Note: the PDK is modified. The flow below ran on ASAP7 with modified .lib files, in which the cells' delays, pin capacitances and power were randomly rescaled. The results are therefore not those of the original ASAP7. The other PDK files (.lef, .gds, wire RC) are unchanged.

## src/rtl/complex_mac_if.sv

```systemverilog
// Handshake bundle for the complex multiply-accumulate block:
// sample input channel and result output channel.
interface complex_mac_if #(
    parameter int W     = 8,
    parameter int ACC_W = 20
);
    logic                    in_valid;
    logic                    in_ready;
    logic signed [W-1:0]     a_re;
    logic signed [W-1:0]     a_im;
    logic signed [W-1:0]     b_re;
    logic signed [W-1:0]     b_im;
    logic                    conj;
    logic                    out_valid;
    logic                    out_ready;
    logic signed [ACC_W-1:0] res_re;
    logic signed [ACC_W-1:0] res_im;
    logic                    ovf;

    modport master (
        output in_valid, a_re, a_im, b_re, b_im, conj, out_ready,
        input  in_ready, out_valid, res_re, res_im, ovf
    );

    modport slave (
        input  in_valid, a_re, a_im, b_re, b_im, conj, out_ready,
        output in_ready, out_valid, res_re, res_im, ovf
    );
endinterface

```

## src/rtl/complex_mac.sv

```systemverilog
// Pipelined complex multiply-accumulate: products, complex terms,
// then a saturating group accumulator that emits one result per N samples.
module complex_mac #(
    parameter int W     = 8,
    parameter int N     = 4,
    parameter int ACC_W = 20
) (
    input  logic         clk,
    input  logic         rst,
    complex_mac_if.slave bus
);
    localparam int PW = 2 * W;
    localparam int TW = 2 * W + 1;
    localparam int CW = (N > 1) ? $clog2(N) : 1;

    localparam logic signed [ACC_W-1:0] MAXV = {1'b0, {(ACC_W-1){1'b1}}};
    localparam logic signed [ACC_W-1:0] MINV = {1'b1, {(ACC_W-1){1'b0}}};

    logic adv;
    logic accept;

    logic                 s1_valid;
    logic                 s1_conj;
    logic signed [PW-1:0] p_rr;
    logic signed [PW-1:0] p_ii;
    logic signed [PW-1:0] p_ir;
    logic signed [PW-1:0] p_ri;

    logic                 s2_valid;
    logic signed [TW-1:0] t_re;
    logic signed [TW-1:0] t_im;

    logic [CW-1:0]           cnt;
    logic signed [ACC_W-1:0] acc_re;
    logic signed [ACC_W-1:0] acc_im;
    logic                    acc_ovf;

    logic                    out_valid;
    logic signed [ACC_W-1:0] res_re;
    logic signed [ACC_W-1:0] res_im;
    logic                    ovf;

    logic signed [PW-1:0]    ar_x, ai_x, br_x, bi_x;
    logic signed [TW-1:0]    rr, ii, ir, ri;
    logic signed [TW-1:0]    re_d, im_d;
    logic signed [ACC_W-1:0] ext_re, ext_im;
    logic signed [ACC_W:0]   sum_re, sum_im;
    logic                    clamp_re, clamp_im;
    logic signed [ACC_W-1:0] nxt_re, nxt_im;
    logic                    grp_ovf;
    logic                    first;
    logic                    last;

    // The whole pipeline freezes only while a result waits unconsumed.
    assign adv           = !(out_valid && !bus.out_ready);
    assign accept        = bus.in_valid && adv;
    assign bus.in_ready  = adv;
    assign bus.out_valid = out_valid;
    assign bus.res_re    = res_re;
    assign bus.res_im    = res_im;
    assign bus.ovf       = ovf;

    // Operand sign extension, cross-term widening and stage-3 saturation.
    always_comb begin
        ar_x   = PW'(bus.a_re);
        ai_x   = PW'(bus.a_im);
        br_x   = PW'(bus.b_re);
        bi_x   = PW'(bus.b_im);
        rr     = TW'(p_rr);
        ii     = TW'(p_ii);
        ir     = TW'(p_ir);
        ri     = TW'(p_ri);
        re_d   = s1_conj ? (rr + ii) : (rr - ii);
        im_d   = s1_conj ? (ir - ri) : (ir + ri);
        ext_re = ACC_W'(t_re);
        ext_im = ACC_W'(t_im);
        first  = (cnt == '0);
        last   = (cnt == CW'(N - 1));
        sum_re = {acc_re[ACC_W-1], acc_re} + {ext_re[ACC_W-1], ext_re};
        sum_im = {acc_im[ACC_W-1], acc_im} + {ext_im[ACC_W-1], ext_im};
        clamp_re = 1'b0;
        clamp_im = 1'b0;
        nxt_re   = ext_re;
        nxt_im   = ext_im;
        if (!first) begin
            clamp_re = sum_re[ACC_W] != sum_re[ACC_W-1];
            clamp_im = sum_im[ACC_W] != sum_im[ACC_W-1];
            nxt_re   = sum_re[ACC_W-1:0];
            nxt_im   = sum_im[ACC_W-1:0];
            if (clamp_re) nxt_re = sum_re[ACC_W] ? MINV : MAXV;
            if (clamp_im) nxt_im = sum_im[ACC_W] ? MINV : MAXV;
        end
        grp_ovf = (first ? 1'b0 : acc_ovf) | clamp_re | clamp_im;
    end

    // Stage-1 data: the four partial products of an accepted sample.
    always_ff @(posedge clk) begin
        if (accept) begin
            p_rr    <= ar_x * br_x;
            p_ii    <= ai_x * bi_x;
            p_ir    <= ai_x * br_x;
            p_ri    <= ar_x * bi_x;
            s1_conj <= bus.conj;
        end
    end

    // Stage-2 data: exact real and imaginary terms.
    always_ff @(posedge clk) begin
        if (adv && s1_valid) begin
            t_re <= re_d;
            t_im <= im_d;
        end
    end

    // Valid bits for stages 1 and 2; bubbles enter as valid = 0.
    always_ff @(posedge clk or posedge rst) begin
        if (rst) begin
            s1_valid <= 1'b0;
            s2_valid <= 1'b0;
        end else if (adv) begin
            s1_valid <= accept;
            s2_valid <= s1_valid;
        end
    end

    // Stage 3: group accumulation and the result register.
    always_ff @(posedge clk or posedge rst) begin
        if (rst) begin
            cnt       <= '0;
            acc_re    <= '0;
            acc_im    <= '0;
            acc_ovf   <= 1'b0;
            res_re    <= '0;
            res_im    <= '0;
            ovf       <= 1'b0;
            out_valid <= 1'b0;
        end else if (adv) begin
            out_valid <= s2_valid && last;
            if (s2_valid) begin
                acc_re  <= nxt_re;
                acc_im  <= nxt_im;
                acc_ovf <= grp_ovf;
                cnt     <= last ? '0 : cnt + CW'(1);
                if (last) begin
                    res_re <= nxt_re;
                    res_im <= nxt_im;
                    ovf    <= grp_ovf;
                end
            end
        end
    end
endmodule

```

## src/flat_wrapper.sv

```systemverilog
// flat-port wrapper written by rule: the top's interface ports become plain ports
module complex_mac_flat 
#(
    parameter int W     = 8,
    parameter int N     = 4,
    parameter int ACC_W = 20
)
  (clk, rst, bus_in_valid, bus_a_re, bus_a_im, bus_b_re, bus_b_im, bus_conj, bus_out_ready, bus_in_ready, bus_out_valid, bus_res_re, bus_res_im, bus_ovf);
  complex_mac_if #(.W(W), .ACC_W(ACC_W)) bus_i ();
  input  logic clk;
  input  logic rst;
  input wire logic [$bits(bus_i.in_valid)-1:0] bus_in_valid;
  input wire logic [$bits(bus_i.a_re)-1:0] bus_a_re;
  input wire logic [$bits(bus_i.a_im)-1:0] bus_a_im;
  input wire logic [$bits(bus_i.b_re)-1:0] bus_b_re;
  input wire logic [$bits(bus_i.b_im)-1:0] bus_b_im;
  input wire logic [$bits(bus_i.conj)-1:0] bus_conj;
  input wire logic [$bits(bus_i.out_ready)-1:0] bus_out_ready;
  output wire logic [$bits(bus_i.in_ready)-1:0] bus_in_ready;
  output wire logic [$bits(bus_i.out_valid)-1:0] bus_out_valid;
  output wire logic [$bits(bus_i.res_re)-1:0] bus_res_re;
  output wire logic [$bits(bus_i.res_im)-1:0] bus_res_im;
  output wire logic [$bits(bus_i.ovf)-1:0] bus_ovf;
  assign bus_i.in_valid = bus_in_valid;
  assign bus_i.a_re = bus_a_re;
  assign bus_i.a_im = bus_a_im;
  assign bus_i.b_re = bus_b_re;
  assign bus_i.b_im = bus_b_im;
  assign bus_i.conj = bus_conj;
  assign bus_i.out_ready = bus_out_ready;
  assign bus_in_ready = bus_i.in_ready;
  assign bus_out_valid = bus_i.out_valid;
  assign bus_res_re = bus_i.res_re;
  assign bus_res_im = bus_i.res_im;
  assign bus_ovf = bus_i.ovf;
  complex_mac #(.W(W), .N(N), .ACC_W(ACC_W)) u_core (.clk(clk), .rst(rst), .bus(bus_i));
endmodule
```

## config.mk

```make
export PLATFORM = asap7
export DESIGN_NAME = complex_mac_flat
export DESIGN_NICKNAME = d
export VERILOG_FILES = /design/src/rtl/complex_mac_if.sv /design/src/rtl/complex_mac.sv /design/src/flat_wrapper.sv
export SDC_FILE = /design/constraint.sdc
export NUM_CORES = 1
export LEC_CHECK = 0
export BC_NLDM_LIB_FILES = /design/modified/asap7sc7p5t_AO_RVT_FF_nldm_211120.lib /design/modified/asap7sc7p5t_INVBUF_RVT_FF_nldm_220122.lib /design/modified/asap7sc7p5t_OA_RVT_FF_nldm_211120.lib /design/modified/asap7sc7p5t_SIMPLE_RVT_FF_nldm_211120.lib /design/modified/asap7sc7p5t_SEQ_RVT_FF_nldm_220123.lib
export BUFFER_PORTS_ARGS = -buffer_cell BUFx2_ASAP7_75t_R
export CAP_MARGIN = 40
export CORE_MARGIN = 1
export CORE_UTILIZATION = 45
export CORNER = BC
export CTS_CLUSTER_SIZE = 16
export DETAILED_ROUTE_END_ITERATION = 7
export GPL_ROUTABILITY_DRIVEN = 0
export PLACE_DENSITY = 0.63
export SYNTH_ARGS = -nofsm -noshare
export SYNTH_HDL_FRONTEND = slang
export SYNTH_SLANG_ARGS = --single-unit
```

## constraint.sdc

```tcl
# times in ps, capacitances in fF
create_clock -name clk -period 370 [get_ports clk]
set_input_delay 37 -clock clk [delete_from_list [all_inputs] [get_ports clk]]
set_output_delay 37 -clock clk [all_outputs]
set_load 2 [all_outputs]
```

## asap7_excerpts/config.mk

```make
# Excerpt of asap7/config.mk
# A value set with ?= is a default, which the design's own settings replace.
export DONT_USE_CELLS          = *x1p*_ASAP7* *xp*_ASAP7*
export DONT_USE_CELLS          += SDF* ICG*
export IO_PLACER_H             ?= M4
export IO_PLACER_V             ?= M5
export MIN_ROUTING_LAYER       ?= M2
export MIN_CLK_ROUTING_LAYER   ?= M4
export MAX_ROUTING_LAYER       ?= M7
```

## asap7_excerpts/tech.lef

```lef
# Excerpt of asap7/lef/asap7_tech_1x_201209.lef
LAYER M1
  TYPE ROUTING ;
  DIRECTION VERTICAL ;
  PITCH 0.036 ;
  WIDTH 0.018 ;
END M1
LAYER M2
  TYPE ROUTING ;
  DIRECTION HORIZONTAL ;
  WIDTH 0.018 ;
  PITCH 0.045 0.036 ;
END M2
LAYER M3
  TYPE ROUTING ;
  DIRECTION VERTICAL ;
  PITCH 0.036 ;
  WIDTH 0.018 ;
END M3
LAYER M4
  TYPE ROUTING ;
  DIRECTION HORIZONTAL ;
  PITCH 0.048 ;
  WIDTH 0.024 ;
END M4
LAYER M5
  TYPE ROUTING ;
  DIRECTION VERTICAL ;
  PITCH 0.048 ;
  WIDTH 0.024 ;
END M5
LAYER M6
  TYPE ROUTING ;
  DIRECTION HORIZONTAL ;
  PITCH 0.064 ;
  WIDTH 0.032 ;
END M6
LAYER M7
  TYPE ROUTING ;
  DIRECTION VERTICAL ;
  PITCH 0.064 ;
  WIDTH 0.032 ;
  TYPE ROUTING ;
  DIRECTION VERTICAL ;
END M7
# Excerpt of asap7/lef/asap7sc7p5t_28_R_1x_220121a.lef
SITE asap7sc7p5t
  CLASS CORE ;
  SIZE 0.054 BY 0.270 ;
END asap7sc7p5t
```

## asap7_excerpts/setRC.tcl

```tcl
# Excerpt of asap7/setRC.tcl
# Resistance in kohm and capacitance in fF, per um of wire. Final timing uses extracted values instead.
set_layer_rc -layer M2 -resistance 4.62311E-02 -capacitance 1.84542E-01
set_layer_rc -layer M3 -resistance 3.63251E-02 -capacitance 1.53955E-01
set_layer_rc -layer M4 -resistance 2.03083E-02 -capacitance 1.89434E-01
set_layer_rc -layer M5 -resistance 1.93005E-02 -capacitance 1.71593E-01
set_layer_rc -layer M6 -resistance 1.18619E-02 -capacitance 1.76146E-01
set_layer_rc -layer M7 -resistance 1.25311E-02 -capacitance 1.47030E-01
set_wire_rc -signal -resistance 3.23151E-02 -capacitance 1.73323E-01
set_wire_rc -clock -resistance 5.13971E-02 -capacitance 1.44549E-01
```

## asap7_excerpts/modified/cells.lib

```liberty
/* modified .lib: these are not the original PDK's values */
/* Excerpt of the modified library that the flow read. Cells: for some kinds of gate, the type with
   the most instances after synthesis of the first run. Some cells of the worst setup path after
   synthesis of the first run are included. Delay tables are given for some arcs of that path, cut
   to the rows and columns near its slews and loads. Of an arc's conditions, only those that set its
   delay on the path are kept. The other tables are samples, cut to their first index points. All
   files have the units and conditions of the first. Other cells, attributes and tables are omitted.
   */
/* /design/modified/asap7sc7p5t_AO_RVT_FF_nldm_211120.lib (modified) */
library (asap7sc7p5t_AO_RVT_FF_nldm_211120) {
  delay_model : table_lookup;
  capacitive_load_unit (1,ff);
  leakage_power_unit : "1pW";
  time_unit : "1ps";
  voltage_unit : "1V";
  nom_voltage : 0.77;
  lu_table_template (delay_template_7x7_x1) {
    variable_1 : input_net_transition;
    variable_2 : total_output_net_capacitance;
  }
  cell (AO21x1_ASAP7_75t_R) {
    area : 0.08748;
    leakage_power () {
      value : 148.447;
    }
    pin (Y) {
      direction : output;
      function : "(A1 * A2) + (B)";
      timing () {
        related_pin : "A2";
        timing_sense : positive_unate;
        timing_type : combinational;
        cell_fall (delay_template_7x7_x1) {
          index_1 ("5, 10");
          index_2 ("0.72, 1.44, 2.88");
          values ( \
            "8.1123, 9.41466, 11.6792", \
            "8.93688, 10.2343, 12.4916" \
          );
        }
      }
    }
    pin (A1) {
      direction : input;
      capacitance : 0.558007;
    }
    pin (A2) {
      direction : input;
      capacitance : 0.570756;
    }
    pin (B) {
      direction : input;
      capacitance : 0.571017;
    }
  }
}
/* /design/modified/asap7sc7p5t_INVBUF_RVT_FF_nldm_220122.lib (modified) */
library (asap7sc7p5t_INVBUF_RVT_FF_nldm_211120) {
  lu_table_template (delay_template_7x7_x1) {
    variable_1 : input_net_transition;
    variable_2 : total_output_net_capacitance;
  }
  cell (BUFx2_ASAP7_75t_R) {
    area : 0.0729;
    leakage_power () {
      value : 131.338;
    }
    pin (Y) {
      direction : output;
      function : "A";
      timing () {
        related_pin : "A";
        timing_sense : positive_unate;
        timing_type : combinational;
        cell_rise (delay_template_7x7_x1) {
          index_1 ("5, 10, 20");
          index_2 ("2.88, 5.76, 11.52");
          values ( \
            "8.93602, 11.3557, 15.9341", \
            "9.84232, 12.2634, 16.841", \
            "11.4461, 13.8611, 18.438" \
          );
        }
      }
    }
    pin (A) {
      direction : input;
      capacitance : 0.525108;
    }
  }
  cell (INVx1_ASAP7_75t_R) {
    area : 0.04374;
    leakage_power () {
      value : 33.9208;
    }
    pin (Y) {
      direction : output;
      function : "!A";
      timing () {
        related_pin : "A";
        timing_sense : negative_unate;
        timing_type : combinational;
        cell_rise (delay_template_7x7_x1) {
          index_1 ("10, 20");
          index_2 ("0.72, 1.44, 2.88");
          values ( \
            "5.29046, 7.01793, 10.0706", \
            "6.94907, 9.24368, 12.8594" \
          );
        }
      }
    }
    pin (A) {
      direction : input;
      capacitance : 0.60167;
    }
  }
}
/* /design/modified/asap7sc7p5t_OA_RVT_FF_nldm_211120.lib (modified) */
library (asap7sc7p5t_OA_RVT_FF_nldm_211120) {
  lu_table_template (delay_template_7x7_x1) {
    variable_1 : input_net_transition;
    variable_2 : total_output_net_capacitance;
  }
  cell (OA211x2_ASAP7_75t_R) {
    area : 0.11664;
    pin (Y) {
      direction : output;
      function : "(A1 * B * C) + (A2 * B * C)";
      timing () {
        related_pin : "C";
        timing_sense : positive_unate;
        timing_type : combinational;
        when : "(A1 * A2 * B)";
        cell_fall (delay_template_7x7_x1) {
          index_1 ("5, 10");
          index_2 ("1.44, 2.88, 5.76");
          values ( \
            "19.8149, 21.9351, 25.3036", \
            "20.9295, 23.0595, 26.4373" \
          );
        }
      }
    }
    pin (A1) {
      direction : input;
      capacitance : 0.708927;
    }
    pin (A2) {
      direction : input;
      capacitance : 0.747249;
    }
    pin (B) {
      direction : input;
      capacitance : 0.572492;
    }
    pin (C) {
      direction : input;
      capacitance : 0.585912;
    }
  }
  cell (OA21x2_ASAP7_75t_R) {
    area : 0.10206;
    leakage_power () {
      value : 206.004;
    }
    pin (Y) {
      direction : output;
      function : "(A1 * B) + (A2 * B)";
    }
    pin (A1) {
      direction : input;
      capacitance : 0.810048;
    }
    pin (A2) {
      direction : input;
      capacitance : 0.849522;
    }
    pin (B) {
      direction : input;
      capacitance : 0.833581;
    }
  }
}
/* /design/modified/asap7sc7p5t_SIMPLE_RVT_FF_nldm_211120.lib (modified) */
library (asap7sc7p5t_SIMPLE_RVT_FF_nldm_250407) {
  lu_table_template (delay_template_7x7) {
    variable_1 : input_net_transition;
    variable_2 : total_output_net_capacitance;
  }
  power_lut_template (power_template_7x7) {
    variable_1 : input_transition_time;
    variable_2 : total_output_net_capacitance;
  }
  cell (AND2x2_ASAP7_75t_R) {
    area : 0.08748;
    cell_leakage_power : 80.4228;
    leakage_power () {
      value : 80.4228;
    }
    pin (Y) {
      direction : output;
      function : "(A * B)";
    }
    pin (A) {
      direction : input;
      capacitance : 0.508974;
    }
    pin (B) {
      direction : input;
      capacitance : 0.51931;
    }
  }
  cell (AND3x1_ASAP7_75t_R) {
    area : 0.08748;
    pin (Y) {
      direction : output;
      function : "(A * B * C)";
      timing () {
        related_pin : "C";
        timing_sense : positive_unate;
        timing_type : combinational;
        cell_rise (delay_template_7x7) {
          index_1 ("10, 20");
          index_2 ("1.44, 2.88");
          values ( \
            "17.5477, 21.3787", \
            "18.586, 22.4273" \
          );
        }
      }
    }
    pin (A) {
      direction : input;
      capacitance : 0.58799;
    }
    pin (B) {
      direction : input;
      capacitance : 0.551202;
    }
    pin (C) {
      direction : input;
      capacitance : 0.580875;
    }
  }
  cell (FAx1_ASAP7_75t_R) {
    area : 0.20412;
    cell_leakage_power : 258.865;
    leakage_power () {
      value : 258.865;
    }
    pin (CON) {
      direction : output;
      function : "(!A * !B) + (!A * !CI) + (!B * !CI)";
      internal_power () {
        related_pin : "CI";
        rise_power (power_template_7x7) {
          index_1 ("5, 10");
          index_2 ("0.72, 1.44");
          values ( \
            "0.360829, 0.363315", \
            "0.355519, 0.359416" \
          );
        }
      }
    }
    pin (SN) {
      direction : output;
      function : "(A * B * !CI) + (A * !B * CI) + (!A * B * CI) + (!A * !B * !CI)";
      timing () {
        related_pin : "A";
        timing_sense : positive_unate;
        timing_type : combinational;
        when : "(!B * CI)";
        cell_rise (delay_template_7x7) {
          index_1 ("10, 20");
          index_2 ("1.44, 2.88, 5.76");
          values ( \
            "19.5322, 29.126, 48.2131", \
            "20.539, 30.2112, 49.33" \
          );
        }
      }
    }
    pin (A) {
      direction : input;
      capacitance : 2.5541;
    }
    pin (B) {
      direction : input;
      capacitance : 2.80247;
    }
    pin (CI) {
      direction : input;
      capacitance : 2.06411;
    }
  }
  cell (NAND2x1_ASAP7_75t_R) {
    area : 0.08748;
    cell_leakage_power : 94.9296;
    leakage_power () {
      value : 94.9296;
    }
    pin (Y) {
      direction : output;
      function : "(!A) + (!B)";
      timing () {
        related_pin : "A";
        timing_sense : negative_unate;
        timing_type : combinational;
        cell_rise (delay_template_7x7) {
          index_1 ("5, 10, 20");
          index_2 ("0.72, 1.44");
          values ( \
            "7.057, 8.87905", \
            "8.54852, 10.3815", \
            "11.1878, 13.3687" \
          );
        }
      }
    }
    pin (A) {
      direction : input;
      capacitance : 1.29478;
    }
    pin (B) {
      direction : input;
      capacitance : 1.29666;
    }
  }
  cell (NOR2x1_ASAP7_75t_R) {
    area : 0.08748;
    cell_leakage_power : 50.4602;
    leakage_power () {
      value : 50.4602;
    }
    pin (Y) {
      direction : output;
      function : "(!A * !B)";
      timing () {
        related_pin : "A";
        timing_sense : negative_unate;
        timing_type : combinational;
        cell_rise (delay_template_7x7) {
          index_1 ("5, 10, 20");
          index_2 ("0.72, 1.44");
          values ( \
            "5.49154, 7.02048", \
            "6.47794, 8.05568", \
            "7.74874, 9.62984" \
          );
        }
      }
    }
    pin (A) {
      direction : input;
      capacitance : 1.27464;
    }
    pin (B) {
      direction : input;
      capacitance : 1.2919;
    }
  }
  cell (OR3x1_ASAP7_75t_R) {
    area : 0.08748;
    cell_leakage_power : 105.57;
    leakage_power () {
      value : 105.57;
    }
    pin (Y) {
      direction : output;
      function : "(A) + (B) + (C)";
      timing () {
        related_pin : "A";
        timing_sense : positive_unate;
        timing_type : combinational;
        cell_rise (delay_template_7x7) {
          index_1 ("5, 10");
          index_2 ("0.72, 1.44, 2.88");
          values ( \
            "5.19248, 6.27437, 8.30222", \
            "5.92394, 7.00721, 9.03895" \
          );
        }
      }
    }
    pin (A) {
      direction : input;
      capacitance : 0.830193;
    }
    pin (B) {
      direction : input;
      capacitance : 0.778747;
    }
    pin (C) {
      direction : input;
      capacitance : 0.82076;
    }
  }
  cell (TIEHIx1_ASAP7_75t_R) {
    area : 0.04374;
    cell_leakage_power : 1.46159;
    leakage_power () {
      value : 1.46159;
    }
    pin (H) {
      direction : output;
      function : "1";
    }
  }
  cell (XNOR2x2_ASAP7_75t_R) {
    area : 0.16038;
    cell_leakage_power : 191.413;
    leakage_power () {
      value : 191.413;
    }
    pin (Y) {
      direction : output;
      function : "(A * B) + (!A * !B)";
      internal_power () {
        related_pin : "B";
        rise_power (power_template_7x7) {
          index_1 ("5, 10, 20");
          index_2 ("1.44, 2.88");
          values ( \
            "0.973758, 0.989125", \
            "0.964455, 0.978903", \
            "0.958816, 0.973552" \
          );
        }
      }
    }
    pin (A) {
      direction : input;
      capacitance : 1.158;
    }
    pin (B) {
      direction : input;
      capacitance : 1.08534;
    }
  }
  cell (XOR2x2_ASAP7_75t_R) {
    area : 0.16038;
    pin (Y) {
      direction : output;
      function : "(A * !B) + (!A * B)";
      timing () {
        related_pin : "B";
        timing_sense : non_unate;
        timing_type : combinational;
        cell_rise (delay_template_7x7) {
          index_1 ("5, 10");
          index_2 ("1.44, 2.88");
          values ( \
            "19.9553, 22.1546", \
            "21.3294, 23.535" \
          );
        }
      }
    }
    pin (A) {
      direction : input;
      capacitance : 1.06553;
    }
    pin (B) {
      direction : input;
      capacitance : 1.15746;
    }
  }
}
/* /design/modified/asap7sc7p5t_SEQ_RVT_FF_nldm_220123.lib (modified) */
library (asap7sc7p5t_SEQ_RVT_FF_nldm_220123) {
  lu_table_template (delay_template_7x7) {
    variable_1 : input_net_transition;
    variable_2 : total_output_net_capacitance;
  }
  power_lut_template (passive_power_template_7x1) {
    variable_1 : input_transition_time;
  }
  cell (DFFHQNx1_ASAP7_75t_R) {
    area : 0.2916;
    leakage_power () {
      value : 253.173;
    }
    pin (QN) {
      direction : output;
      function : "IQN";
      timing () {
        related_pin : "CLK";
        timing_sense : non_unate;
        timing_type : rising_edge;
        cell_rise (delay_template_7x7) {
          index_1 ("5, 10, 20");
          index_2 ("0.72, 1.44");
          values ( \
            "33.4174, 36.7153", \
            "34.9745, 38.2331", \
            "37.5128, 40.8128" \
          );
        }
      }
    }
    pin (CLK) {
      direction : input;
      capacitance : 0.51157;
      internal_power () {
        when : "(!D * !QN)";
        fall_power (passive_power_template_7x1) {
          index_1 ("5, 10");
          values ( \
            "0.510957, 0.506832" \
          );
        }
      }
    }
    pin (D) {
      direction : input;
      capacitance : 0.608923;
    }
    ff (IQN,IQNN) {
      clocked_on : "CLK";
      next_state : "!D";
    }
  }
}
```

(results with the modified .lib)
== Yosys cells after proc, flatten, opt, wreduce, memory -nomap -nowiden ==
Cells that the tools add are included.
Storage, ports and cells
  flip-flop bits (word level): 186
  bits of input ports: 37
  output and inout port bits: 43
  word-level logic and storage cells: 55
Operators by class
  $add $sub $neg: 7
  multipliers: 4
  equality and inequality tests: 3
  muxes and demuxes: 12
  bitwise gates (word level): 3
  reductions and logical operators: 9
Operators with widths (count)
  two-way mux 20 bit: 6
  multiplier 8 x 8 -> 16 bit: 4
  adder 20 x 17 -> 21 bit: 2
  adder 16 x 16 -> 17 bit: 2
  two-way mux 17 bit: 2
  subtractor 16 x 16 -> 17 bit: 2
  logical AND 1 bit: 4
  two-way mux 1 bit: 3
  AND reduction 3 bit: 1
  adder 2 x 1 -> 2 bit (second input constant): 1
  equality test 2 bit (second input constant): 1
  zero test 1 bit: 2
  zero test 2 bit: 1
  two-way mux 2 bit: 1
  inequality test 1 bit: 2
  OR 1 bit: 2
  AND reduction 2 bit: 1
  inverter 1 bit: 1

== Depth between registers and ports, before layout ==
Gate-level depths: netlist of the first run.
  depth after elaboration: 5
  mapped depth: 22
  depth with buffers taken out: 20

== Worst setup path after synthesis of the first run ==
Ideal clock, no wire load.
  path kind: input -> register
  from: in bus_b_re[1]
  to: reg u_core.p_rr[15]
  setup time: 4.8 ps
  arrival time: 333.7 ps
  data required time: 365.2 ps
  setup slack: 31.6 ps
  stages: 21
  path buffers: 2
  cells stage by stage: BUFx2 > AND2x2 > BUFx2 > AND3x1 > FAx1 > XNOR2x2 > XOR2x2 > AND2x2 > FAx1 > INVx1 > FAx1 > MAJx2 > MAJx2 > MAJx2 > MAJx2 > MAJx2 > MAJx2 > MAJx2 > MAJx2 > OA211x2 > AO21x1
On the way
  word-level cells in the longest chain between the ends: 1
RTL lines
  start, declared: RTL line flat_wrapper.sv:15  | input wire logic [$bits(bus_i.b_re)-1:0] bus_b_re;
  multiplier 8 x 8 -> 16 bit: RTL line complex_mac.sv:99  | p_rr <= ar_x * br_x;
  end signal, assigned: RTL line complex_mac.sv:99
  end, declared: RTL line complex_mac.sv:24  | logic signed [PW-1:0] p_rr;
Every way passes these cells.
A chain may end at the register's enable or synchronous reset.

== Worst setup path after layout of the first run ==
  from: reg u_core.t_re[0]
  to: reg u_core.res_re[7] (netlist: u_core.bus.res_re[7])
On the way
  word-level cells in the longest chain between the ends: 4
  elaborated cells on any way between the ends: 5
  those cells by class: add/sub (1); eq/ne (1); mux (3)
RTL lines
  start, declared: RTL line complex_mac.sv:30  | logic signed [TW-1:0] t_re;
  start signal, assigned: RTL line complex_mac.sv:110  | t_re <= re_d;
  adder 20 x 17 -> 21 bit (*): RTL line complex_mac.sv:79  | sum_re = {acc_re[ACC_W-1], acc_re} + {ext_re[ACC_W-1], ext_re};
  two-way mux 20 bit or inequality test 1 bit (tied branches): RTL line complex_mac.sv:90, complex_mac.sv:86
  two-way mux 20 bit (*): RTL line complex_mac.sv:90  | if (clamp_re) nxt_re = sum_re[ACC_W] ? MINV : MAXV;
  two-way mux 20 bit (*): RTL line complex_mac.sv:85  | if (!first) begin
  end signal, assigned: RTL line complex_mac.sv:145  | res_re <= nxt_re;
  end, declared: RTL line complex_mac.sv:39  | logic signed [ACC_W-1:0] res_re;
Every way passes the cells marked *; elsewhere a longest branch is shown, timed or not.

== Use of the excerpt's cells after synthesis of the first run ==
Instances and area
  INVx1: count 379, area of all instances 16.577 um^2
  AND2x2: count 296, area of all instances 25.894 um^2
  BUFx2: count 217, area of all instances 15.819 um^2
  AO21x1: count 198, area of all instances 17.321 um^2
  XNOR2x2: count 197, area of all instances 31.595 um^2
  FAx1: count 182, area of all instances 37.150 um^2
  NAND2x1: count 145, area of all instances 12.685 um^2
  OA21x2: count 126, area of all instances 12.860 um^2
  NOR2x1: count 104, area of all instances 9.098 um^2
  DFFHQNx1: count 99, area of all instances 28.868 um^2
  OA211x2: count 99, area of all instances 11.547 um^2
  XOR2x2: count 95, area of all instances 15.236 um^2
  AND3x1: count 88, area of all instances 7.698 um^2
  OR3x1: count 80, area of all instances 6.998 um^2
  TIEHIx1: count 1, area of all instances 0.044 um^2
  types not in the excerpt (31): count 526, area of all instances 88.719 um^2
  total: count 2832, area of all instances 338.110 um^2

== Worst setup path after synthesis of the first run, arc by arc ==
Ideal clock, no wire load.
Start of the path
  path kind: input -> register
  arrival at the input port: 37.0 ps
Arc by arc
  BUFx2: pins A -> Y, transitions rise -> rise, input transition 0.0 ps, load capacitance 6.79 fF, arc delay 11.3 ps
  AND2x2: pins B -> Y, transitions rise -> rise, input transition 13.6 ps, load capacitance 1.69 fF, arc delay 15.0 ps
  BUFx2: pins A -> Y, transitions rise -> rise, input transition 7.9 ps, load capacitance 5.81 fF, arc delay 11.9 ps
  AND3x1: pins C -> Y, transitions rise -> rise, input transition 11.9 ps, load capacitance 2.55 fF, arc delay 20.7 ps
  FAx1: pins A -> SN, transitions rise -> rise, input transition 16.8 ps, load capacitance 2.38 fF, arc delay 26.5 ps
  XNOR2x2: pins A -> Y, transitions rise -> fall, input transition 29.1 ps, load capacitance 2.44 fF, arc delay 26.5 ps
  XOR2x2: pins B -> Y, transitions fall -> rise, input transition 9.5 ps, load capacitance 1.49 fF, arc delay 21.3 ps
  AND2x2: pins A -> Y, transitions rise -> rise, input transition 7.8 ps, load capacitance 2.06 fF, arc delay 14.0 ps
  FAx1: pins CI -> CON, transitions rise -> fall, input transition 8.9 ps, load capacitance 2.17 fF, arc delay 10.0 ps
  INVx1: pins A -> Y, transitions fall -> rise, input transition 16.9 ps, load capacitance 2.06 fF, arc delay 10.0 ps
  FAx1: pins CI -> CON, transitions rise -> fall, input transition 13.1 ps, load capacitance 2.72 fF, arc delay 12.0 ps
  MAJx2: pins B -> Y, transitions fall -> fall, input transition 19.4 ps, load capacitance 1.35 fF, arc delay 13.5 ps
  MAJx2: pins C -> Y, transitions fall -> fall, input transition 4.8 ps, load capacitance 2.50 fF, arc delay 11.7 ps
  MAJx2: pins C -> Y, transitions fall -> fall, input transition 6.6 ps, load capacitance 1.35 fF, arc delay 10.9 ps
  MAJx2: pins C -> Y, transitions fall -> fall, input transition 4.9 ps, load capacitance 2.50 fF, arc delay 11.7 ps
  MAJx2: pins C -> Y, transitions fall -> fall, input transition 6.6 ps, load capacitance 1.35 fF, arc delay 10.9 ps
  MAJx2: pins C -> Y, transitions fall -> fall, input transition 4.9 ps, load capacitance 2.50 fF, arc delay 11.7 ps
  MAJx2: pins C -> Y, transitions fall -> fall, input transition 6.6 ps, load capacitance 1.35 fF, arc delay 10.9 ps
  MAJx2: pins C -> Y, transitions fall -> fall, input transition 4.8 ps, load capacitance 0.58 fF, arc delay 9.8 ps
  OA211x2: pins C -> Y, transitions fall -> fall, input transition 3.7 ps, load capacitance 0.57 fF, arc delay 18.2 ps
  AO21x1: pins A2 -> Y, transitions fall -> fall, input transition 6.6 ps, load capacitance 0.61 fF, arc delay 8.2 ps
At the end point
  arrival time: 333.7 ps
  data required time: 365.2 ps
  setup slack: 31.6 ps

(results with the modified .lib)
==> results of run 1 <==
-- layer usage --
metal / part of all wire, % / wire length (um) / vias up / GRT usage [%]
M1: - / - / 8763 / -
M2: 39 / 2685 / 13420 / 23.29
M3: 52 / 3580 / 1184 / 20.66
M4: 8.1 / 563 / 65 / 1.945
M5: 1.2 / 82 / 2 / 1.362
M6: 0.014 / 1 / 0 / 0
M7: 0 / 0 / - / 0
-- timing repair --
action / in CTS / in global routing
setup buffers: 0 / 0
hold buffers: 0 / 1
endpoints found under the hold margin: 0 / 2
-- Yosys cell counts (all sizes together) (88+ instances only) --
cell    count
AO21      198
DFFHQN     99
AND2      296
XNOR2     198
BUF       225
XOR2       95
INV       379
OA21      126
OA211      99
NAND2     145
FA        182
MAJ       115
AND3       88
NOR2      104
-- worst reg2reg max path, stage by stage, from the launching register on --
cell      delay (ps)
DFFHQNx1          50
OA22x2            18
OA22x2            13
OA222x2           22
AOI211x1           9
OAI21x1           12
AO21x1            12
AND2x2            15
AND3x1            16
OA21x2            13
FAx1              35
BUFx3             11
OR2x2             12
AND2x2            26
AND3x1            20
INVx1              4
OA211x2           21
NOR2x1             6
AO21x1             7
-- state kept, by name, indices dropped and copies added (netlist names) --
| name | flops |
|---|---|
| u_core.acc_im | 20 |
| u_core.acc_re | 20 |
| u_core.bus.res_im | 20 |
| u_core.bus.res_re | 20 |
| u_core.t_im | 17 |
| u_core.t_re | 17 |
| u_core.p_ii | 16 |
| u_core.p_ir | 16 |
| u_core.p_ri | 16 |
| u_core.p_rr | 16 |
| u_core.cnt | 2 |
| u_core.acc_ovf | 1 |
| u_core.bus.out_valid | 1 |
| u_core.bus.ovf | 1 |
| u_core.s1_conj | 1 |
| u_core.s1_valid | 1 |
| u_core.s2_valid | 1 |
-- path summary, 6_finish.rpt --
check,depth (start not counted),slack [ps],endpoint
worst min-delay path,3,5,u_core.s1_conj
worst max-delay path,18,31,u_core.bus.res_re[7]
max in group asynchronous,4,300,u_core.bus.res_re[13]
min in group asynchronous,4,5,u_core.bus.res_im[8]
worst min register to register,1,34,u_core.bus.res_re[17]
worst max register to register,18,31,u_core.bus.res_re[7]
-- power groups by stage --
stage / sequential (mW) / combinational, mW / clock, mW
CTS: 1.62 / 7.89 / 0.772
global route: 1.65 / 8.24 / 0.798
floorplan: 1.23 / 7.53 / 0
detailed placement: 1.62 / 7.87 / 0
finish: 1.62 / 7.86 / 0.765
global placement: 1.62 / 7.79 / 0
-- layout make-up --
cell class                 count  area (um^2)  share of cell area, %
sequential                   186        61.85                  17.55
tie                           87        3.805                  1.080
inverter                     379        16.59                  4.707
clock buffer                  24        7.159                  2.031
clock inverter                 8        1.662                 0.4716
tap                          253        7.377                  2.093
multi-input combinational   2041        242.9                  68.92
timing repair buffer         137        11.11                  3.152
-- kinds of logic after synthesis --
kind of cell	Yosys count	share of synthesized area, %
AOI/OAI and AO/OA	594	19.65
xor gates and xnor gates	293	13.90
adders and majority gates	297	15.45
buffers and inverters	604	9.866
DFF	186	18.29
other	1	0.01294
and+or+nand+nor	857	22.82
==> metrics.cfg, run 1 <==
[routing]
drc=0
wl_per_cell_um=2.220
initialDrtViolationCount=658
routed_wl_mm=6.914
num_vias=23440
dr.pass1.iters=4
viasPerCell=7.524
final_antenna_net_count=0

[die]
core-area_um2=746.6
die_y_um=29.41
num_io_pins=80
die_area_um2=864.9
rows=101
start_util_pct=45.29
die_w_um=29.41

[cts]
clk_pin_slew_ps=9
clk_latency_ps=45
cts_root_buffer=BUFx8
cts_max_path_buffers=2
cts.sinks=186
h-tree-depth=4
cts_buffers=17
cts_tree=done
ctsResizeCount=0

[timing]
post-route-period-util_pct=91.50
setup_viol=0
min_period_ps=338.6
drv_slew=0
tns_ps=0
fin_hold_ws_ps=4.778
finalHoldViolCount=0
setup_ws_ps=31.44
slew_headroom_pct=40.39
fmax_mhz=2954
clock_skew_ps=14.06
tightest_slew_ps=190.7
rsz0062_at_grt=false

[worst_setup_path]
critPathMaxStageDelay_ps=50
crit_path_start_kind=register
critPathArrivalTime_ps=360
crit_slowest_cell=DFFHQNx1
crit_chain=OA22x2, OA22x2, OA222x2, AOI211x1, OAI21x1, AO21x1, AND2x2, AND3x1, OA21x2, FAx1, BUFx3, OR2x2, AND2x2, AND3x1, INVx1, OA211x2, NOR2x1, AO21x1
crit_fanout=10
r2r-start=u_core.t_re[0]
required_ps=392
crit_buf_inv=2
startpoint=u_core.t_re[0]
cp_top_family=compound AO/OA/AOI/OAI gates
crit_type=reg -> reg
end_kind=register

[synthesis]
netlist_area_um2=338.1
ys_seq_elements=186
syn_inst=2832
synth.top_cell.area_share_pct=10.99
synth_area_leaders=FAx1, DFFASRHQNx1, XNOR2x2
synth.distinct_cells=46
synth-async-reset-ratio_pct=46.77
synth_top_flop_cell=DFFHQNx1
synth-seq-area-share_pct=18.29
synth.largest_area_cell=FAx1
syn_avg_cell_area_um2=0.1194
yosys_warnings=1

[placement]
post-place-ws_ps=26.14
hpwl_mm=5.566
io_buffer_count=79
place_area_um2=343.6
dp_cells=3082

[cells_and_area]
drive_above_1_share_pct=41.96
area_growth_pct=4.247
num_antenna_cells=0
final_cells=3115
fin_nets=3068
layout_common_cells=INVx1, AND2x2, AO21x1, XNOR2x2, FAx1
fillers=3847
layout_commonest_cell=INVx1
postLayoutCoreUtil_pct=47.21
final_cell_area_um2=352.5

[global_route]
grt_max_degree=88
grt_pass1_wl_mm=11.04
grt_usage_pct=9.742
globalRoute.totalOverflow=0
grt_pass1_vias=21560

[worst_hold_path]
hp-start=bus_conj
hold_path.class=in -> reg

[pwr]
p_leak_nw=346.2
clockPowerShare_pct=7.5
total_power_mw=10.25
p_comb_share_pct=76.7
sequentialPowerShare_pct=15.8
sw_frac_of_total_pct=51.64
power.switching_mw=5.291
cellPowerDensity_nw_per_um2=29070
internal_power_mw=4.955
vdd_drop_max_v=0.01491

[run]
cap_violations=0

[run_status]
status=finished clean

No activity file was read; power rests on OpenSTA's default activity.
==> inputs of run 2 (changes only) <==
clock period = 330 ps   (was 370 ps; I/O delays follow)
(results with the modified .lib)
==> metrics.cfg, run 2 (same netlist as run 1, synthesis figures left out) <==
[run_status]
status=finished clean

[cts]
hold_buffers=0
cts_root_buffer=BUFx8
clk_pin_slew_ps=7
cts_tree=done
cts_max_path_buffers=2
ctsResizeCount=0
cts_buffers=17
h-tree-depth=4
clk_latency_ps=40
cts.sinks=186
postCtsSetupRepairBufs=0

[global_route]
grt_usage_pct=9.910
grt_pass1_vias=22010
globalRoute.totalOverflow=0
grt_max_degree=60
grt_pass1_wl_mm=11.23

[cells_and_area]
fin_nets=3149
layout_common_cells=INVx1, AND2x2, AO21x1, XNOR2x2, FAx1
drive_above_1_share_pct=43.66
fillers=3869
area_growth_pct=6.373
num_antenna_cells=0
layout_commonest_cell=INVx1

[routing]
viasPerCell=7.366
initialDrtViolationCount=512
routed_wl_mm=7.001
drc=0
final_antenna_net_count=0
num_vias=23540
dr.pass1.iters=4
wl_per_cell_um=2.191

[worst_setup_path]
startpoint=u_core.acc_re[0]
r2r-end=u_core.bus.res_re[7]
crit_path_start_kind=register
endpoint=u_core.bus.res_re[7]
end_kind=register
required_ps=362
critPathArrivalTime_ps=346
r2r-start=u_core.acc_re[0]
ff2ff_setup_slack_ps=16
crit_fanout=7
worstRegToRegCells=18
crit_type=reg -> reg

[timing]
setup_viol=0
fmax_mhz=3181
fin_hold_ws_ps=0.7715
post-route-period-util_pct=95.26
min_period_ps=314.4
setup_ws_ps=15.65
finalHoldViolCount=0
clock_skew_ps=9.681
tightest_slew_ps=119.7
tns_ps=0
rsz0062_at_grt=false
drv_slew=0
slew_headroom_pct=62.60

[placement]
io_buffer_count=79
post-place-ws_ps=3.369
hpwl_mm=5.790

[die]
die_y_um=29.41
rows=101
die_area_um2=864.9
die_w_um=29.41
core-area_um2=746.6
start_util_pct=45.29
num_io_pins=80

[pwr]
p_comb_share_pct=78.3
p_leak_nw=354.5
vdd_drop_max_v=0.01340
sw_frac_of_total_pct=51.73
clockPowerShare_pct=6.8
cellPowerDensity_nw_per_um2=32060
internal_power_mw=5.566
power.switching_mw=5.966
sequentialPowerShare_pct=14.9

[run]
cap_violations=0

[worst_hold_path]
hold_path.class=in -> async

==> run 2: layout make-up <==
cell class	instances	area, um^2	share of cell area [%]
Tap cell	253	7.377	2.051
Sequential cell	186	61.85	17.20
Multi-Input combinational cell	2041	243.0	67.57
Clock buffer	19	5.861	1.630
Inverter	379	16.62	4.621
Clock inverter	13	2.143	0.5959
Tie cell	87	3.805	1.058
Timing Repair Buffer	218	18.97	5.274
==> run 2: worst min path at each step <==
stage	slack, ps	depth (start not counted)	end
after CTS	5	2	u_core.bus.res_im[14]
final	0.8	2	u_core.bus.res_im[14]
after global placement	34	1	u_core.bus.res_re[17]
after floorplan	33	1	u_core.bus.res_im[17]
after global routing	3	2	u_core.bus.res_im[14]
after detailed placement	34	1	u_core.bus.res_im[17]
==> run 2: power by group through the flow <==
stage | registers, mW | clock network, mW | logic [mW]
3_3_place_gp | 1.71 | 0 | 8.95
6_report | 1.72 | 0.787 | 9.03
4_1_cts | 1.71 | 0.797 | 9.06
2_1_floorplan | 1.38 | 0 | 8.44
3_5_place_dp | 1.72 | 0 | 9.04
5_1_grt | 1.75 | 0.823 | 9.46
==> run 2: per-layer routing <==
layer | up-vias | wire, um | global-route usage, %
M4 | 100 | 516 | 1.776
M7 | - | 0 | 0
M5 | 0 | 131 | 1.867
M2 | 13420 | 2737 | 23.29
M6 | 0 | 0 | 0
M3 | 1099 | 3615 | 21.13
M1 | 8926 | - | -
==> run 2: stage by stage <==
step | utilization (%) | cell area [um^2] | total power, mW | std cells
floorplan | - | 342.1 | 9.819 | 2918
global placement | 47.10 | 351.7 | 10.66 | 3164
detailed placement | 47.10 | 351.7 | 10.76 | 3164
CTS | 48.17 | 359.7 | 11.57 | 3196
global route | 48.17 | 359.7 | 12.04 | 3196
finish | 48.17 | 359.7 | 11.53 | 3196
==> run 2: worst max-delay path: stages, from the launching register on <==
cell and delay [ps]:
DFFASRHQNx1 52, OA22x2 18, OA22x2 14, OA222x2 19
AOI211x1 11, OAI21x1 7, AO21x1 13, AND2x2 15
OR3x1 11, AO21x1 9, OA21x2 10, FAx1 22
BUFx6f 10, OR2x2 12, NAND2x1 26, OA21x2 19
OA211x2 17, NOR2x1 6, AO21x1 10
==> inputs of run 3 (changes only) <==
CORE_ASPECT_RATIO = 0.75   (was not set)
(results with the modified .lib)
==> metrics.cfg, run 3 (same netlist as run 1, synthesis figures left out) <==
[worst_setup_path]
crit_buf_inv=2
path_depth=17
critPathMostFrequentCell=AND2x2
crit_slowest_cell=DFFASRHQNx1
cp_top_family=simple AND/OR/NAND/NOR gates
crit_path_start_kind=register
critPathMaxStageDelay_ps=49
crit_chain=AND2x2, OA22x2, OA222x2, AOI211x1, OAI21x1, AO21x1, AND2x2, AND3x1, OA21x2, FAx1, BUFx3, OR2x2, AND2x2, BUFx3, AND4x1, OR4x1, OA22x2
end_kind=register
critPathArrivalTime_ps=336
required_ps=351
worstRegToRegCells=17
crit_fanout=9
crit_type=reg -> reg

[placement]
post-place-ws_ps=3.052
place_area_um2=352.1
hpwl_mm=6.019
io_buffer_count=79

[timing]
drv_slew=0
clock_skew_ps=4.962
tightest_slew_ps=130.0
fmax_mhz=3171
setup_ws_ps=14.62
tns_ps=0
rsz0062_at_grt=false
fin_hold_ws_ps=5.168
min_period_ps=315.4
post-route-period-util_pct=95.57
finalHoldViolCount=0
setup_viol=0
slew_headroom_pct=59.37

[die]
die_y_um=25.74
die_area_um2=866.1
die_w_um=33.65
num_io_pins=80
core-area_um2=742.0
rows=87
start_util_pct=45.56

[routing]
drc=0
routed_wl_mm=7.402
viasPerCell=7.639
num_vias=24310
dr.pass1.iters=4
initialDrtViolationCount=525
wl_per_cell_um=2.326
final_antenna_net_count=0

[global_route]
globalRoute.totalOverflow=0
grt_pass1_wl_mm=11.64
grt_usage_pct=10.20
grt_pass1_vias=22540
grt_max_degree=55

[cells_and_area]
num_antenna_cells=0
area_growth_pct=6.516
final_cell_area_um2=360.1
fin_nets=3170
layout_common_cells=INVx1, AND2x2, AO21x1, XNOR2x2, FAx1
layout_commonest_cell=INVx1
drive_above_1_share_pct=44.10

[cts]
cts_buffers=17
postCtsSetupRepairBufs=0
h-tree-depth=4
cts.sinks=186
clk_pin_slew_ps=10
cts_max_path_buffers=2
cts_root_buffer=BUFx8
cts_tree=done
clk_latency_ps=36

[worst_hold_path]
hold_path.class=in -> async

[pwr]
vdd_drop_max_v=0.01008
cellPowerDensity_nw_per_um2=32280
total_power_mw=11.62
p_leak_nw=357.4

[run]
cap_violations=0

[run_status]
status=finished clean

## run 3: per-layer routing
| metal | vias up | wire length, um | share of wire (%) | GRT usage [%] |
|---|---|---|---|---|
| M3 | 1235 | 3582 | 48 | 20.03 |
| M6 | 0 | 0 | 0 | 0 |
| M2 | 13990 | 2983 | 40 | 25.49 |
| M5 | 0 | 127 | 1.7 | 1.585 |
| M1 | 8966 | - | - | - |
| M4 | 120 | 709 | 9.6 | 2.564 |
| M7 | - | 0 | 0 | 0 |
## run 3: final timing paths
| kind | from | end | slack (ps) |
|---|---|---|---|
| setup / recovery | u_core.acc_re[1] | u_core.acc_re[15] | 15 |
| hold / removal | rst | u_core.bus.res_im[14] | 5 |
| setup reg to reg | u_core.acc_re[1] | u_core.acc_re[15] | 15 |
| hold reg to reg | u_core.bus.res_re[12] | u_core.bus.res_re[12] | 35 |
| max in group asynchronous | rst | u_core.acc_re[5] | 250 |
| min in group clk | bus_conj | u_core.s1_conj | 12 |
## run 3: through the flow
step,std cells,utilization [%]
floorplan,2918,-
detailed placement,3148,47.45
global route,3182,48.53
global placement,3147,47.41
finish,3182,48.53
CTS,3180,48.47
## run 3: timing repair
| item | 4_1_cts | 5_1_grt |
|---|---|---|
| resized for setup | 0 | 1 |
| hold buffers | 0 | 1 |
| endpoints found under the hold margin | 0 | 12 |
| endpoints found under the setup margin | 0 | 1 |
## run 3: cell type report
type	instances	area, um^2
repair buffers	239	20.85
fillers	3815	381.9
inverters	379	16.62
tie cells	87	3.805
clock inverters	13	1.750
clock buffers	19	5.817
well taps	218	6.357
flip-flops and latches	186	61.85
multi-input cells	2041	243.1
## run 3: tightest hold or removal path: cells and delay by family
| kind | cells | cell delay, ps |
|---|---|---|
| buf+inv | 3 | 27 |
## run 3: where the power goes
group	switching (mW)	internal (mW)
logic	5.16	4.05
clock network	0.393	0.396
registers	0.475	1.15
